**config.mk**
```make
export PLATFORM = asap7
export DESIGN_NAME = hilo_muldiv_ctrl
export DESIGN_NICKNAME = d
export VERILOG_FILES = /design/src/rtl/mips_pkg.sv /design/src/rtl/muldiv_step.sv /design/src/rtl/hilo_muldiv_ctrl.sv
export SDC_FILE = /design/constraint.sdc
export NUM_CORES = 1
export LEC_CHECK = 0
export BUFFER_PORTS_ARGS = -buffer_cell BUFx2_ASAP7_75t_R
export CAP_MARGIN = 20
export CORE_ASPECT_RATIO = 0.7
export CORE_MARGIN = 1
export CORE_UTILIZATION = 30
export CORNER = TC
export CTS_CLUSTER_SIZE = 40
export DETAILED_ROUTE_END_ITERATION = 6
export GPL_TIMING_DRIVEN = 1
export PLACE_DENSITY_LB_ADDON = 0.3
export SLEW_MARGIN = 40
export SYNTH_ARGS = -nofsm -noshare
export SYNTH_HDL_FRONTEND = slang
export SYNTH_SLANG_ARGS = --single-unit
export TNS_END_PERCENT = 100
```
**constraint.sdc**
```tcl
# times in ps, capacitances in fF
create_clock -name clk -period 680 [get_ports clk]
set_input_delay 136 -clock clk [delete_from_list [all_inputs] [get_ports clk]]
set_output_delay 136 -clock clk [all_outputs]
set_load 10 [all_outputs]
```
**src/rtl/mips_pkg.sv**
```systemverilog
// mips_pkg: definitions shared between the execute stage and the HI/LO
// multiply/divide sequencer.
//   - op encodings for the mul/div/move-to-HI/LO operations
//   - FSM state type for the sequencer
//   - iteration count for one mul/div
//   - small decode helpers for op codes
package mips_pkg;

  localparam int MULDIV_ITER = 32;

  localparam logic [2:0] OP_MULT  = 3'd0;
  localparam logic [2:0] OP_MULTU = 3'd1;
  localparam logic [2:0] OP_DIV   = 3'd2;
  localparam logic [2:0] OP_DIVU  = 3'd3;
  localparam logic [2:0] OP_MTHI  = 3'd4;
  localparam logic [2:0] OP_MTLO  = 3'd5;

  typedef enum logic [1:0] {
    IDLE,
    PREP,
    RUN,
    FIX
  } muldiv_state_t;

  // True for the four ops that run the iterative datapath.
  function automatic logic is_muldiv(input logic [2:0] op);
    return (op == OP_MULT) || (op == OP_MULTU) || (op == OP_DIV) || (op == OP_DIVU);
  endfunction

  function automatic logic is_div_op(input logic [2:0] op);
    return (op == OP_DIV) || (op == OP_DIVU);
  endfunction

  function automatic logic is_signed_op(input logic [2:0] op);
    return (op == OP_MULT) || (op == OP_DIV);
  endfunction

endpackage

```
**src/rtl/muldiv_step.sv**
```systemverilog
// muldiv_step: one combinational iteration of the unsigned mul/div datapath.
// Ports:
//   is_div   in   select restoring-divide step (1) or shift-add multiply step (0)
//   hi_in    in   upper accumulator (product high half / partial remainder)
//   lo_in    in   lower accumulator (multiplier bits / dividend-quotient bits)
//   operand  in   multiplicand or divisor (already a magnitude)
//   hi_out   out  next upper accumulator
//   lo_out   out  next lower accumulator
module muldiv_step #(
  parameter int WIDTH = 32
) (
  input  logic             is_div,
  input  logic [WIDTH-1:0] hi_in,
  input  logic [WIDTH-1:0] lo_in,
  input  logic [WIDTH-1:0] operand,
  output logic [WIDTH-1:0] hi_out,
  output logic [WIDTH-1:0] lo_out
);

  logic [WIDTH:0] addend;
  logic [WIDTH:0] rem_shift;
  logic [WIDTH:0] diff;
  logic           fits;

  always_comb begin
    // Multiply: conditional add keeps its carry in bit WIDTH, which the right
    // shift moves back into the upper half, so the upper half never overflows.
    addend = lo_in[0] ? ({1'b0, hi_in} + {1'b0, operand}) : {1'b0, hi_in};

    // Divide: the partial remainder is always below the divisor, so after the
    // left shift it is below twice the divisor and the subtraction result's
    // top bit acts as the borrow.
    rem_shift = {hi_in, lo_in[WIDTH-1]};
    diff      = rem_shift - {1'b0, operand};
    fits      = ~diff[WIDTH];

    if (is_div) begin
      hi_out = fits ? diff[WIDTH-1:0] : rem_shift[WIDTH-1:0];
      lo_out = {lo_in[WIDTH-2:0], fits};
    end else begin
      hi_out = addend[WIDTH:1];
      lo_out = {addend[0], lo_in[WIDTH-1:1]};
    end
  end

endmodule

```
**src/rtl/hilo_muldiv_ctrl.sv**
```systemverilog
// hilo_muldiv_ctrl: multi-cycle multiply/divide sequencer that owns HI/LO.
// Ports:
//   clk, reset        clock and asynchronous active-high reset
//   start, op, a, b   issue request (sampled only while idle), op code, operands
//   flush             abort the in-flight mul/div; also drops a same-cycle start
//   rd_hilo           execute stage wants HI/LO this cycle
//   busy, stall       mul/div in flight; stall = rd_hilo & busy
//   done              one-cycle pulse after HI/LO were written by a mul/div
//   hi, lo            architectural HI/LO registers
module hilo_muldiv_ctrl
  import mips_pkg::*;
#(
  parameter int WIDTH = 32,
  parameter int ITER  = MULDIV_ITER
) (
  input  logic             clk,
  input  logic             reset,
  input  logic             start,
  input  logic [2:0]       op,
  input  logic [WIDTH-1:0] a,
  input  logic [WIDTH-1:0] b,
  input  logic             flush,
  input  logic             rd_hilo,
  output logic             busy,
  output logic             stall,
  output logic             done,
  output logic [WIDTH-1:0] hi,
  output logic [WIDTH-1:0] lo
);

  localparam int CW = $clog2(ITER);

  muldiv_state_t state, state_next;

  logic             is_div_r, signed_r, neg_res, neg_rem, div_zero;
  logic [WIDTH-1:0] acc_hi, acc_lo, operand;
  logic [WIDTH-1:0] step_hi, step_lo;
  logic [CW-1:0]    cnt;

  logic [2*WIDTH-1:0] prod;
  logic [WIDTH-1:0]   quo, rem, fix_hi, fix_lo;

  muldiv_step #(.WIDTH(WIDTH)) u_step (
    .is_div  (is_div_r),
    .hi_in   (acc_hi),
    .lo_in   (acc_lo),
    .operand (operand),
    .hi_out  (step_hi),
    .lo_out  (step_lo)
  );

  assign busy  = (state != IDLE);
  assign stall = rd_hilo & busy;

  always_ff @(posedge clk or posedge reset) begin
    if (reset) state <= IDLE;
    else       state <= state_next;
  end

  // Flush overrides everything: it aborts a busy sequence and blocks a new
  // issue in the same idle cycle. Divide by zero skips straight to FIX.
  always_comb begin
    state_next = state;
    case (state)
      IDLE: if (start && is_muldiv(op))
              state_next = (is_div_op(op) && (b == '0)) ? FIX : PREP;
      PREP: state_next = RUN;
      RUN:  if (cnt == CW'(ITER - 1)) state_next = FIX;
      FIX:  state_next = IDLE;
      default: state_next = IDLE;
    endcase
    if (flush) state_next = IDLE;
  end

  // Signed correction applied to the unsigned magnitude result in FIX.
  always_comb begin
    prod = {acc_hi, acc_lo};
    if (signed_r && neg_res) prod = -prod;
    quo = acc_lo;
    if (signed_r && neg_res) quo = -quo;
    rem = acc_hi;
    if (signed_r && neg_rem) rem = -rem;

    if (div_zero) begin
      fix_hi = acc_lo;
      fix_lo = '1;
    end else if (is_div_r) begin
      fix_hi = rem;
      fix_lo = quo;
    end else begin
      fix_hi = prod[2*WIDTH-1:WIDTH];
      fix_lo = prod[WIDTH-1:0];
    end
  end

  // Multiply keeps the multiplier in acc_lo and the multiplicand in operand;
  // divide keeps the dividend in acc_lo and the divisor in operand. For a
  // zero divisor acc_lo still holds the raw dividend, which becomes HI.
  always_ff @(posedge clk or posedge reset) begin
    if (reset) begin
      hi       <= '0;
      lo       <= '0;
      done     <= 1'b0;
      acc_hi   <= '0;
      acc_lo   <= '0;
      operand  <= '0;
      cnt      <= '0;
      is_div_r <= 1'b0;
      signed_r <= 1'b0;
      neg_res  <= 1'b0;
      neg_rem  <= 1'b0;
      div_zero <= 1'b0;
    end else begin
      done <= 1'b0;
      case (state)
        IDLE: begin
          if (start && !flush) begin
            if (op == OP_MTHI) hi <= a;
            if (op == OP_MTLO) lo <= a;
            if (is_muldiv(op)) begin
              is_div_r <= is_div_op(op);
              signed_r <= is_signed_op(op);
              neg_res  <= a[WIDTH-1] ^ b[WIDTH-1];
              neg_rem  <= a[WIDTH-1];
              div_zero <= is_div_op(op) && (b == '0);
              acc_hi   <= '0;
              acc_lo   <= is_div_op(op) ? a : b;
              operand  <= is_div_op(op) ? b : a;
            end
          end
        end
        PREP: begin
          acc_lo <= (signed_r && acc_lo[WIDTH-1]) ? -acc_lo : acc_lo;
          operand <= (signed_r && operand[WIDTH-1]) ? -operand : operand;
          acc_hi <= '0;
          cnt    <= '0;
        end
        RUN: begin
          acc_hi <= step_hi;
          acc_lo <= step_lo;
          cnt    <= cnt + 1'b1;
        end
        FIX: begin
          if (!flush) begin
            hi   <= fix_hi;
            lo   <= fix_lo;
            done <= 1'b1;
          end
        end
        default: ;
      endcase
    end
  end

endmodule
```
==> results.yml, run 1 <==
run_status:
  outcome: "completed"
detailed_routing:
  num_vias: 25800
  final_antenna_net_count: 0
  wl_per_cell_microns: 3.53
  drc: 0
  routed_via_density: 8.97
  first_pass_iters: 6
  dr.first_iter.drc_count: 680
  wl_microns: 10100
yosys:
  synth_top_area_frac: 0.225
  syn_area_sq_um: 292
  synth_seq_cells: 173
  syn_avg_cell_area_sq_um: 0.119
  synth-async-reset-ratio: 1.00
  ys_seq_area_frac: 0.225
  syn_inst: 2447
  synth_top_cells_by_area: "DFFASRHQNx1, AO21x1, XNOR2x2"
  synth_area_leader_cell: "DFFASRHQNx1"
  synthFlopType: "DFFASRHQNx1"
  ys_types: 51
  ys_warn_count: 1
worst_setup_path:
  crit_fanout: 14
  cp-end-kind: "register"
  path_cells: "INVx1, AND2x2, FAx1, MAJx2, OA211x2, OAI21x1, AO21x1, AO21x1, AO21x1, BUFx3, AO21x1, XNOR2x2, AO222x2"
  crit_family: "compound AO/OA/AOI/OAI gates"
  path_buf_inv: 2
  crit_required_ps: 754
  arrival_ps: 653
  cpMostUsedCell: "AO21x1"
  critPathSlowestCell: "DFFASRHQNx1"
  cp-start-kind: "register"
  slowest_delay_ps: 86
  crit_type: "reg2reg"
finish:
  fin_util: 0.326
  drive_gt1_frac: 0.379
  regArea_sq_um: 65.6
  nFillCells: 4700
  area_growth_pct: 7.82
  multiInputGateArea_sq_um: 200
  antenna_cells: 0
  layout_commonest_cell: "AO21x1"
  final_cell_mix: "AO21x1, INVx1, AND3x1"
  nNetsFinal: 2697
clocking:
  ctsHtreeMaxLevel: 4
  postCtsSetupBuffers: 0
  cts-root-buf: "BUFx8"
  cts_buffers: 17
  tritoncts: "built"
  clkTransAtPathRegs_ps: 17
  cts_hold_buffers: 0
  cts.sinks: 173
  clk_latency_ps: 89
  cts_max_path_buffers: 2
  cts-resized-gates: 0
sta:
  period_needed_ps: 578
  hold_viol: 0
  timing.fmax_mhz: 1730
  max_slew_margin: 0.419
  final.setup.tns_ps: 0
  rsz0062_at_grt: "no"
  finalMaxSlewViolations: 0
  finalCritPeriodShare: 0.850
  clock-skew-final_ps: 11.8
  finalSetupViolCount: 0
  worst_pin_slew_ps: 186
pwr:
  vdd_drop_max_mv: 4.88
  power_density_mw_per_mm2: 12400
  power.leakage_nw: 253
  p_total_mw: 3.90
worst_hold_path:
  min_path_type: "in2async"
global_routing:
  grt_pass1_wl_microns: 14100
  grtUsageTotal: 0.107
  grt_pass1_vias: 20800
  grt_overflow: 0
  grt_max_degree: 67
floorplan:
  initial_core_util: 0.302
  fp.dieH_microns: 28.1
  ios: 139
  die_w_microns: 39.3
  coreArea_sq_um: 964
  num_rows: 96
  die_area_sq_mm: 0.00110
placed_design:
  dpl.hpwl_microns: 7640
  place_congestion: 0.628
  port-buffer-count: 138
run:
  max_cap_violations: 0
## layout make-up
class | instances | share of cell area
Timing Repair Buffer | 197 | 0.0523
Multi-Input combinational cell | 1843 | 0.637
Clock buffer | 18 | 0.0174
Sequential cell | 173 | 0.209
Tie cell | 173 | 0.0241
Clock inverter | 14 | 0.00770
Tap cell | 241 | 0.0223
Inverter | 218 | 0.0306
## report_power, final
group / switching (mW) / internal [mW] / total [mW]
logic: 1.47 / 1.34 / 2.81
clock network: 0.161 / 0.186 / 0.347
registers: 0.254 / 0.484 / 0.738
total: 1.88 / 2.01 / 3.90
## worst reg2reg max path: stages (launching register included)
cell	delay, ps
DFFASRHQNx1	86
INVx1	39
AND2x2	31
FAx1	24
MAJx2	39
OA211x2	37
OAI21x1	22
AO21x1	37
AO21x1	29
AO21x1	73
BUFx3	53
AO21x1	25
XNOR2x2	35
AO222x2	41
## sequential cells by signal, summed over array words and instances (netlist names), 2 cells and up
signal / count
hi: 32
cnt: 5
operand: 32
state: 2
acc_hi: 32
lo: 32
acc_lo: 32
## final timing paths
check	startpoint	endpoint	slack, ps	cells after the start
setup / recovery	operand[0]	acc_hi[10]	102	13
hold / removal	reset	acc_lo[24]	51	2
setup reg to reg	operand[0]	acc_hi[10]	102	13
hold reg to reg	lo[20]	lo[20]	60	1
max in group asynchronous	reset	acc_lo[9]	454	5
min in group clk	lo[20]	lo[20]	60	1
## logic make-up (layout without fill, tap and decap cells)
kind of cell / after synthesis / in the layout / synth area share
AND/OR/NAND/NOR: 755 / 755 / 0.235
other: 1 / 173 / 0.000150
buffers and inverters: 430 / 447 / 0.0882
XOR/XNOR: 219 / 219 / 0.121
AO/OA/AOI/OAI: 827 / 827 / 0.311
adder cells (fa/ha/maj): 42 / 42 / 0.0194
flip-flops: 173 / 173 / 0.225
## cell usage after synthesis (40+ instances only)
cell type and n:
NOR2x1 43, NAND2x1 126, OAI21x1 46, OA21x2 135, XNOR2x2 177, AND2x2 130, DFFASRHQNx1 173, OR3x1 83
AO21x1 332, MAJx2 40, AND4x1 44, AND3x1 188, OR2x2 77, INVx1 217, OA211x2 116, BUFx2 183
## metrics by stage
step	worst slack [ps]	instances	hold slack [ps]	cell area [sq um]
floorplan	72.3	2619	55.1	299
global placement	124	2841	58.5	305
detailed placement	118	2843	59.7	306
CTS	114	2875	59.4	314
global route	88.6	2877	46.8	314
finish	102	2877	51.3	314
## per-layer routing
layer,routed length (microns),vias up,share of wire,global-route usage
M7,0,-,0,0
M6,1,0,0.000099,0
M5,171,4,0.017,0.0160
M4,1780,190,0.17,0.0613
M3,3990,2366,0.39,0.168
M2,4210,14400,0.41,0.286
M1,-,8845,-,-
Power figures use the tool's default switching activity.
==> inputs of run 2 (changes only) <==
- PLACE_DENSITY_LB_ADDON: 0.3 -> not set
- REMOVE_ABC_BUFFERS: not set -> 1
- SETUP_SLACK_MARGIN: not set -> 2.0
==> results.yml, run 2 (same netlist as run 1, synthesis figures left out) <==
run_status:
  outcome: "completed"
placed_design:
  place_congestion: 0.627
  port-buffer-count: 138
  dpl.hpwl_microns: 7280
  dp_slack_ps: 138
worst_hold_path:
  min_path_type: "reg2reg"
sta:
  worst_hold_slack_ps: 57.1
  timing.fmax_mhz: 1790
  finalCritPeriodShare: 0.823
  finalMaxSlewViolations: 0
  postLayoutSetupSlackWorst_ps: 120
  final.setup.tns_ps: 0
  finalSetupViolCount: 0
  rsz0062_at_grt: "no"
  hold_viol: 0
  max_slew_margin: 0.445
  clock-skew-final_ps: 10.1
  period_needed_ps: 560
  worst_pin_slew_ps: 178
worst_setup_path:
  cp-start-kind: "register"
  slowest_delay_ps: 86
  crit_fanout: 13
  crit_family: "compound AO/OA/AOI/OAI gates"
  crit_required_ps: 755
  crit_type: "reg2reg"
  critPathSlowestCell: "DFFASRHQNx1"
  path_buf_inv: 2
  cp-end-kind: "register"
  cpMostUsedCell: "AO21x1"
  path_cells: "INVx1, AND2x2, FAx1, MAJx2, OA211x2, OAI21x1, AO21x1, AO21x1, AO21x1, BUFx3, AO21x1, XNOR2x2, AO222x2"
  arrival_ps: 634
finish:
  drive_gt1_frac: 0.381
  antenna_cells: 0
  fin_util: 0.327
  nFillCells: 4604
  layout_commonest_cell: "AO21x1"
  final_cell_mix: "AO21x1, INVx1, AND3x1"
  area_growth_pct: 8.19
  nNetsFinal: 2707
detailed_routing:
  num_vias: 26100
  final_antenna_net_count: 0
  wl_microns: 9620
  drc: 0
  first_pass_iters: 4
  wl_per_cell_microns: 3.33
  dr.first_iter.drc_count: 754
  routed_via_density: 9.04
global_routing:
  grt_pass1_wl_microns: 13500
  grt_overflow: 0
  grt_max_degree: 103
  grt_pass1_vias: 20400
  grtUsageTotal: 0.101
clocking:
  cts_buffers: 17
  postCtsSetupBuffers: 0
  cts.sinks: 173
  clk_latency_ps: 88
  cts-root-buf: "BUFx8"
  cts-resized-gates: 0
  clkTransAtPathRegs_ps: 15
  cts_hold_buffers: 0
  tritoncts: "built"
  ctsHtreeMaxLevel: 4
  cts_max_path_buffers: 2
run:
  max_cap_violations: 0
floorplan:
  die_area_sq_mm: 0.00110
  fp.dieH_microns: 28.1
  initial_core_util: 0.302
  die_w_microns: 39.3
  coreArea_sq_um: 964
  ios: 139
  num_rows: 96
pwr:
  power.leakage_nw: 256
  power_density_mw_per_mm2: 12400
  vdd_drop_max_mv: 5.59
==> run 2: cell count changes in the layout (fill, tap and decap cells not counted), sizes merged <==
cell | previous run | this run
INV | 228 | 225
BUF | 215 | 231
CKINVDC | 4 | 1
==> run 2: where the power goes <==
group,total [mW],internal (mW),switching (mW)
clock network,0.358,0.210,0.148
registers,0.717,0.484,0.233
logic,2.83,1.35,1.48
==> run 2: final cells by class <==
type | count | area [sq um] | area share
timing repair buffer | 207 | 17.8 | 0.0566
clock buffer | 24 | 6.58 | 0.0208
multi-input combinational | 1843 | 200 | 0.635
tie | 173 | 7.57 | 0.0240
sequential | 173 | 65.6 | 0.208
inverter | 218 | 9.62 | 0.0305
clock inverter | 8 | 1.02 | 0.00323
tap | 241 | 7.03 | 0.0223
==> run 2: worst register-to-register path: cells and delay by family, from the launching register on <==
family	cells	stage delay, ps
buffers and inverters	2	87
XOR/XNOR	1	35
flip-flops	1	86
AND/OR/NAND/NOR	1	31
adder cells (fa/ha/maj)	2	63
AO/OA/AOI/OAI	7	247
==> run 2: per-layer routing <==
metal | global-route usage | vias up | routed length, microns
M1 | - | 8864 | -
M2 | 0.281 | 14600 | 4020
M3 | 0.162 | 2422 | 3850
M4 | 0.0448 | 173 | 1610
M5 | 0.0130 | 8 | 132
M6 | 0 | 0 | 4
M7 | 0 | - | 0
==> run 2: path summary, 6_finish.rpt <==
path	from	end	slack, ps	cells after the start
worst min-delay path	lo[20]	lo[20]	57	1
max in group asynchronous	reset	operand[5]	448	5
worst min register to register	lo[20]	lo[20]	57	1
worst max-delay path	operand[0]	acc_hi[10]	120	13
min in group asynchronous	reset	operand[30]	59	2
worst max register to register	operand[0]	acc_hi[10]	120	13
==> run 2: stage by stage <==
| step | total power, mW | std cells | instance area (sq um) |
|---|---|---|---|
| floorplan | 3.02 | 2407 | 283 |
| global placement | 3.50 | 2846 | 306 |
| detailed placement | 3.50 | 2850 | 307 |
| CTS | 3.86 | 2882 | 314 |
| global route | 4.01 | 2887 | 316 |
| finish | 3.90 | 2887 | 316 |
==> inputs of run 3 (changes only) <==
- ABC_AREA: not set -> 1
- clock period: 680 -> 540 ps (I/O delays scaled with it)
==> results.yml, run 3 <==
global_routing:
  grt_pass1_vias: 22600
  grt_overflow: 0
  grtUsageTotal: 0.0982
  grt_pass1_wl_microns: 14500
  grt_max_degree: 93
yosys:
  synth_seq_cells: 173
  syn_inst: 2891
  synth-async-reset-ratio: 1.00
  synthFlopType: "DFFASRHQNx1"
  synth_top_area_frac: 0.202
  ys_warn_count: 1
  syn_avg_cell_area_sq_um: 0.112
  ys_seq_area_frac: 0.202
  synth_area_leader_cell: "DFFASRHQNx1"
  syn_area_sq_um: 324
  synth_common_cells: "AO21x1, INVx1, NAND2x1"
  synth_top_cells_by_area: "DFFASRHQNx1, AO21x1, AOI21x1"
  synth_most_common_cell: "AO21x1"
  ys_types: 46
clocking:
  clk_latency_ps: 90
  cts_buffers: 17
  cts.sinks: 173
  ctsHtreeMaxLevel: 4
  cts_max_path_buffers: 2
  tritoncts: "built"
  cts-root-buf: "BUFx8"
  clkTransAtPathRegs_ps: 16
  postCtsSetupBuffers: 0
  cts_hold_buffers: 0
  cts-resized-gates: 0
detailed_routing:
  routed_via_density: 8.19
  num_vias: 27600
  wl_microns: 10200
  dr.first_iter.drc_count: 529
  final_antenna_net_count: 0
  drc: 0
  wl_m4_microns: 1650
  wl_m3_microns: 3980
  first_pass_iters: 4
  wl_m2_microns: 4420
  wl_per_cell_microns: 3.03
sta:
  period_needed_ps: 500
  clock-skew-final_ps: 12.3
  finalMaxSlewViolations: 0
  rsz0062_at_grt: "no"
  finalCritPeriodShare: 0.926
  final.setup.tns_ps: 0
  worst_pin_slew_ps: 207
  finalSetupViolCount: 0
  postLayoutSetupSlackWorst_ps: 40.0
  hold_viol: 0
  timing.fmax_mhz: 2000
  max_slew_margin: 0.352
finish:
  nFillCells: 5193
  antenna_cells: 0
  nNetsFinal: 3181
  area_growth_pct: 8.38
  regArea_sq_um: 65.6
  drive_gt1_frac: 0.245
  layout_commonest_cell: "AO21x1"
  multiInputGateArea_sq_um: 223
  layout.cells.non_filler: 3373
  final_cell_mix: "AO21x1, INVx1, NAND2x1"
floorplan:
  die_w_microns: 41.3
  coreArea_sq_mm: 0.00107
  ios: 139
  num_rows: 101
  initial_core_util: 0.303
  fp.dieH_microns: 29.5
  die_area_sq_mm: 0.00122
pwr:
  p_sw_frac: 0.548
  vdd_drop_max_mv: 6.34
  power.internal_mw: 2.16
  combPwrFrac: 0.721
  switchingPower_mw: 2.61
  sequentialPowerShare: 0.185
  power_density_mw_per_mm2: 13600
  p_clk_frac: 0.094
  power.leakage_nw: 283
placed_design:
  port-buffer-count: 138
  dpl.hpwl_microns: 8010
  place_congestion: 0.630
  dp_slack_ps: 53.3
  dpl.cell_count: 3332
worst_setup_path:
  arrival_ps: 559
  slowest_delay_ps: 76
  crit_fanout: 13
  cp-end-kind: "register"
  crit_type: "reg2reg"
  critPathSlowestCell: "DFFASRHQNx1"
  crit_required_ps: 599
  path_cells: "INVx1, FAx1, INVx1, AOI21x1, OAI21x1, OAI21x1, AOI21x1, NOR2x2, OAI21x1, NAND2x2, BUFx6f, AOI21x1, AOI21x1, OAI21x1"
  cp-start-kind: "register"
worst_hold_path:
  min_path_type: "in2async"
run_status:
  outcome: "completed"
run:
  max_cap_violations: 0
## run 3: changes by cell type in the layout (fill, tap and decap cells not counted), sizes merged, moves of 36 or more
| cell | delta |
|---|---|
| NOR2 | +241 |
| AOI21 | +218 |
| NAND2 | +177 |
| INV | +166 |
| XNOR2 | -141 |
| OAI21 | +134 |
| AND3 | -113 |
| OA211 | -104 |
| XOR2 | +87 |
| AO21 | +82 |
| OR2 | -60 |
| AOI22 | +49 |
| AND2 | -37 |
| AND4 | -36 |
## run 3: layout make-up
| cell class | count | share of cell area |
|---|---|---|
| clock buffers | 17 | 0.0151 |
| clock inverters | 15 | 0.0107 |
| inverters | 385 | 0.0499 |
| multi-input cells | 2126 | 0.635 |
| flip-flops and latches | 173 | 0.187 |
| well taps | 253 | 0.0210 |
| tie cells | 173 | 0.0215 |
| repair buffers | 231 | 0.0601 |
## run 3: critical path: cells and delay by family (launching register included)
family | cells | cell delay [ps]
DFF | 1 | 76
buffers and inverters | 3 | 115
and+or+nand+nor | 2 | 48
AOI/OAI and AO/OA | 8 | 172
adders and majority gates | 1 | 45
## run 3: power by group through the flow
stage	registers (mW)	clock network (mW)	logic, mW
after floorplan	0.945	0	2.77
after CTS	0.878	0.452	3.39
after global placement	0.885	0	3.38
final	0.881	0.450	3.44
after global routing	0.894	0.465	3.56
after detailed placement	0.886	0	3.38
## run 3: kinds of logic (layout without fill, tap and decap cells)
family	count (synthesis)	count (layout)	synth area share
xor+xnor	165	165	0.0824
fa+ha+maj	10	10	0.00450
flops	173	173	0.202
compound gates	1072	1072	0.349
other cells	1	173	0.000135
simple gates	879	879	0.252
buf+inv	591	648	0.109
## run 3: stage by stage
| step | cell area, sq um | hold slack (ps) | total power, mW | utilization |
|---|---|---|---|---|
| finish | 352 | 45.5 | 4.77 | 0.328 |
| floorplan | 314 | 56.4 | 3.72 | - |
| CTS | 349 | 44.6 | 4.72 | 0.326 |
| global placement | 340 | 57.9 | 4.26 | 0.317 |
| detailed placement | 340 | 58.0 | 4.27 | 0.317 |
| global route | 352 | 42.8 | 4.92 | 0.328 |
## run 3: metal layers
layer / vias up / global-route usage / part of all wire
M7: - / 0 / 0
M2: 15400 / 0.274 / 0.43
M4: 175 / 0.0458 / 0.16
M1: 9705 / - / -
M5: 10 / 0.00960 / 0.013
M3: 2358 / 0.156 / 0.39
M6: 0 / 0 / 0.0015
## run 3: worst paths after layout
path	startpoint	to	slack, ps	depth (start not counted)
setup / recovery	operand[1]	acc_hi[31]	40	14
hold / removal	reset	lo[30]	46	2
setup reg to reg	operand[1]	acc_hi[31]	40	14
hold reg to reg	lo[19]	lo[19]	58	1
max in group asynchronous	reset	acc_hi[9]	344	3
min in group clk	flush	state[0]	48	3
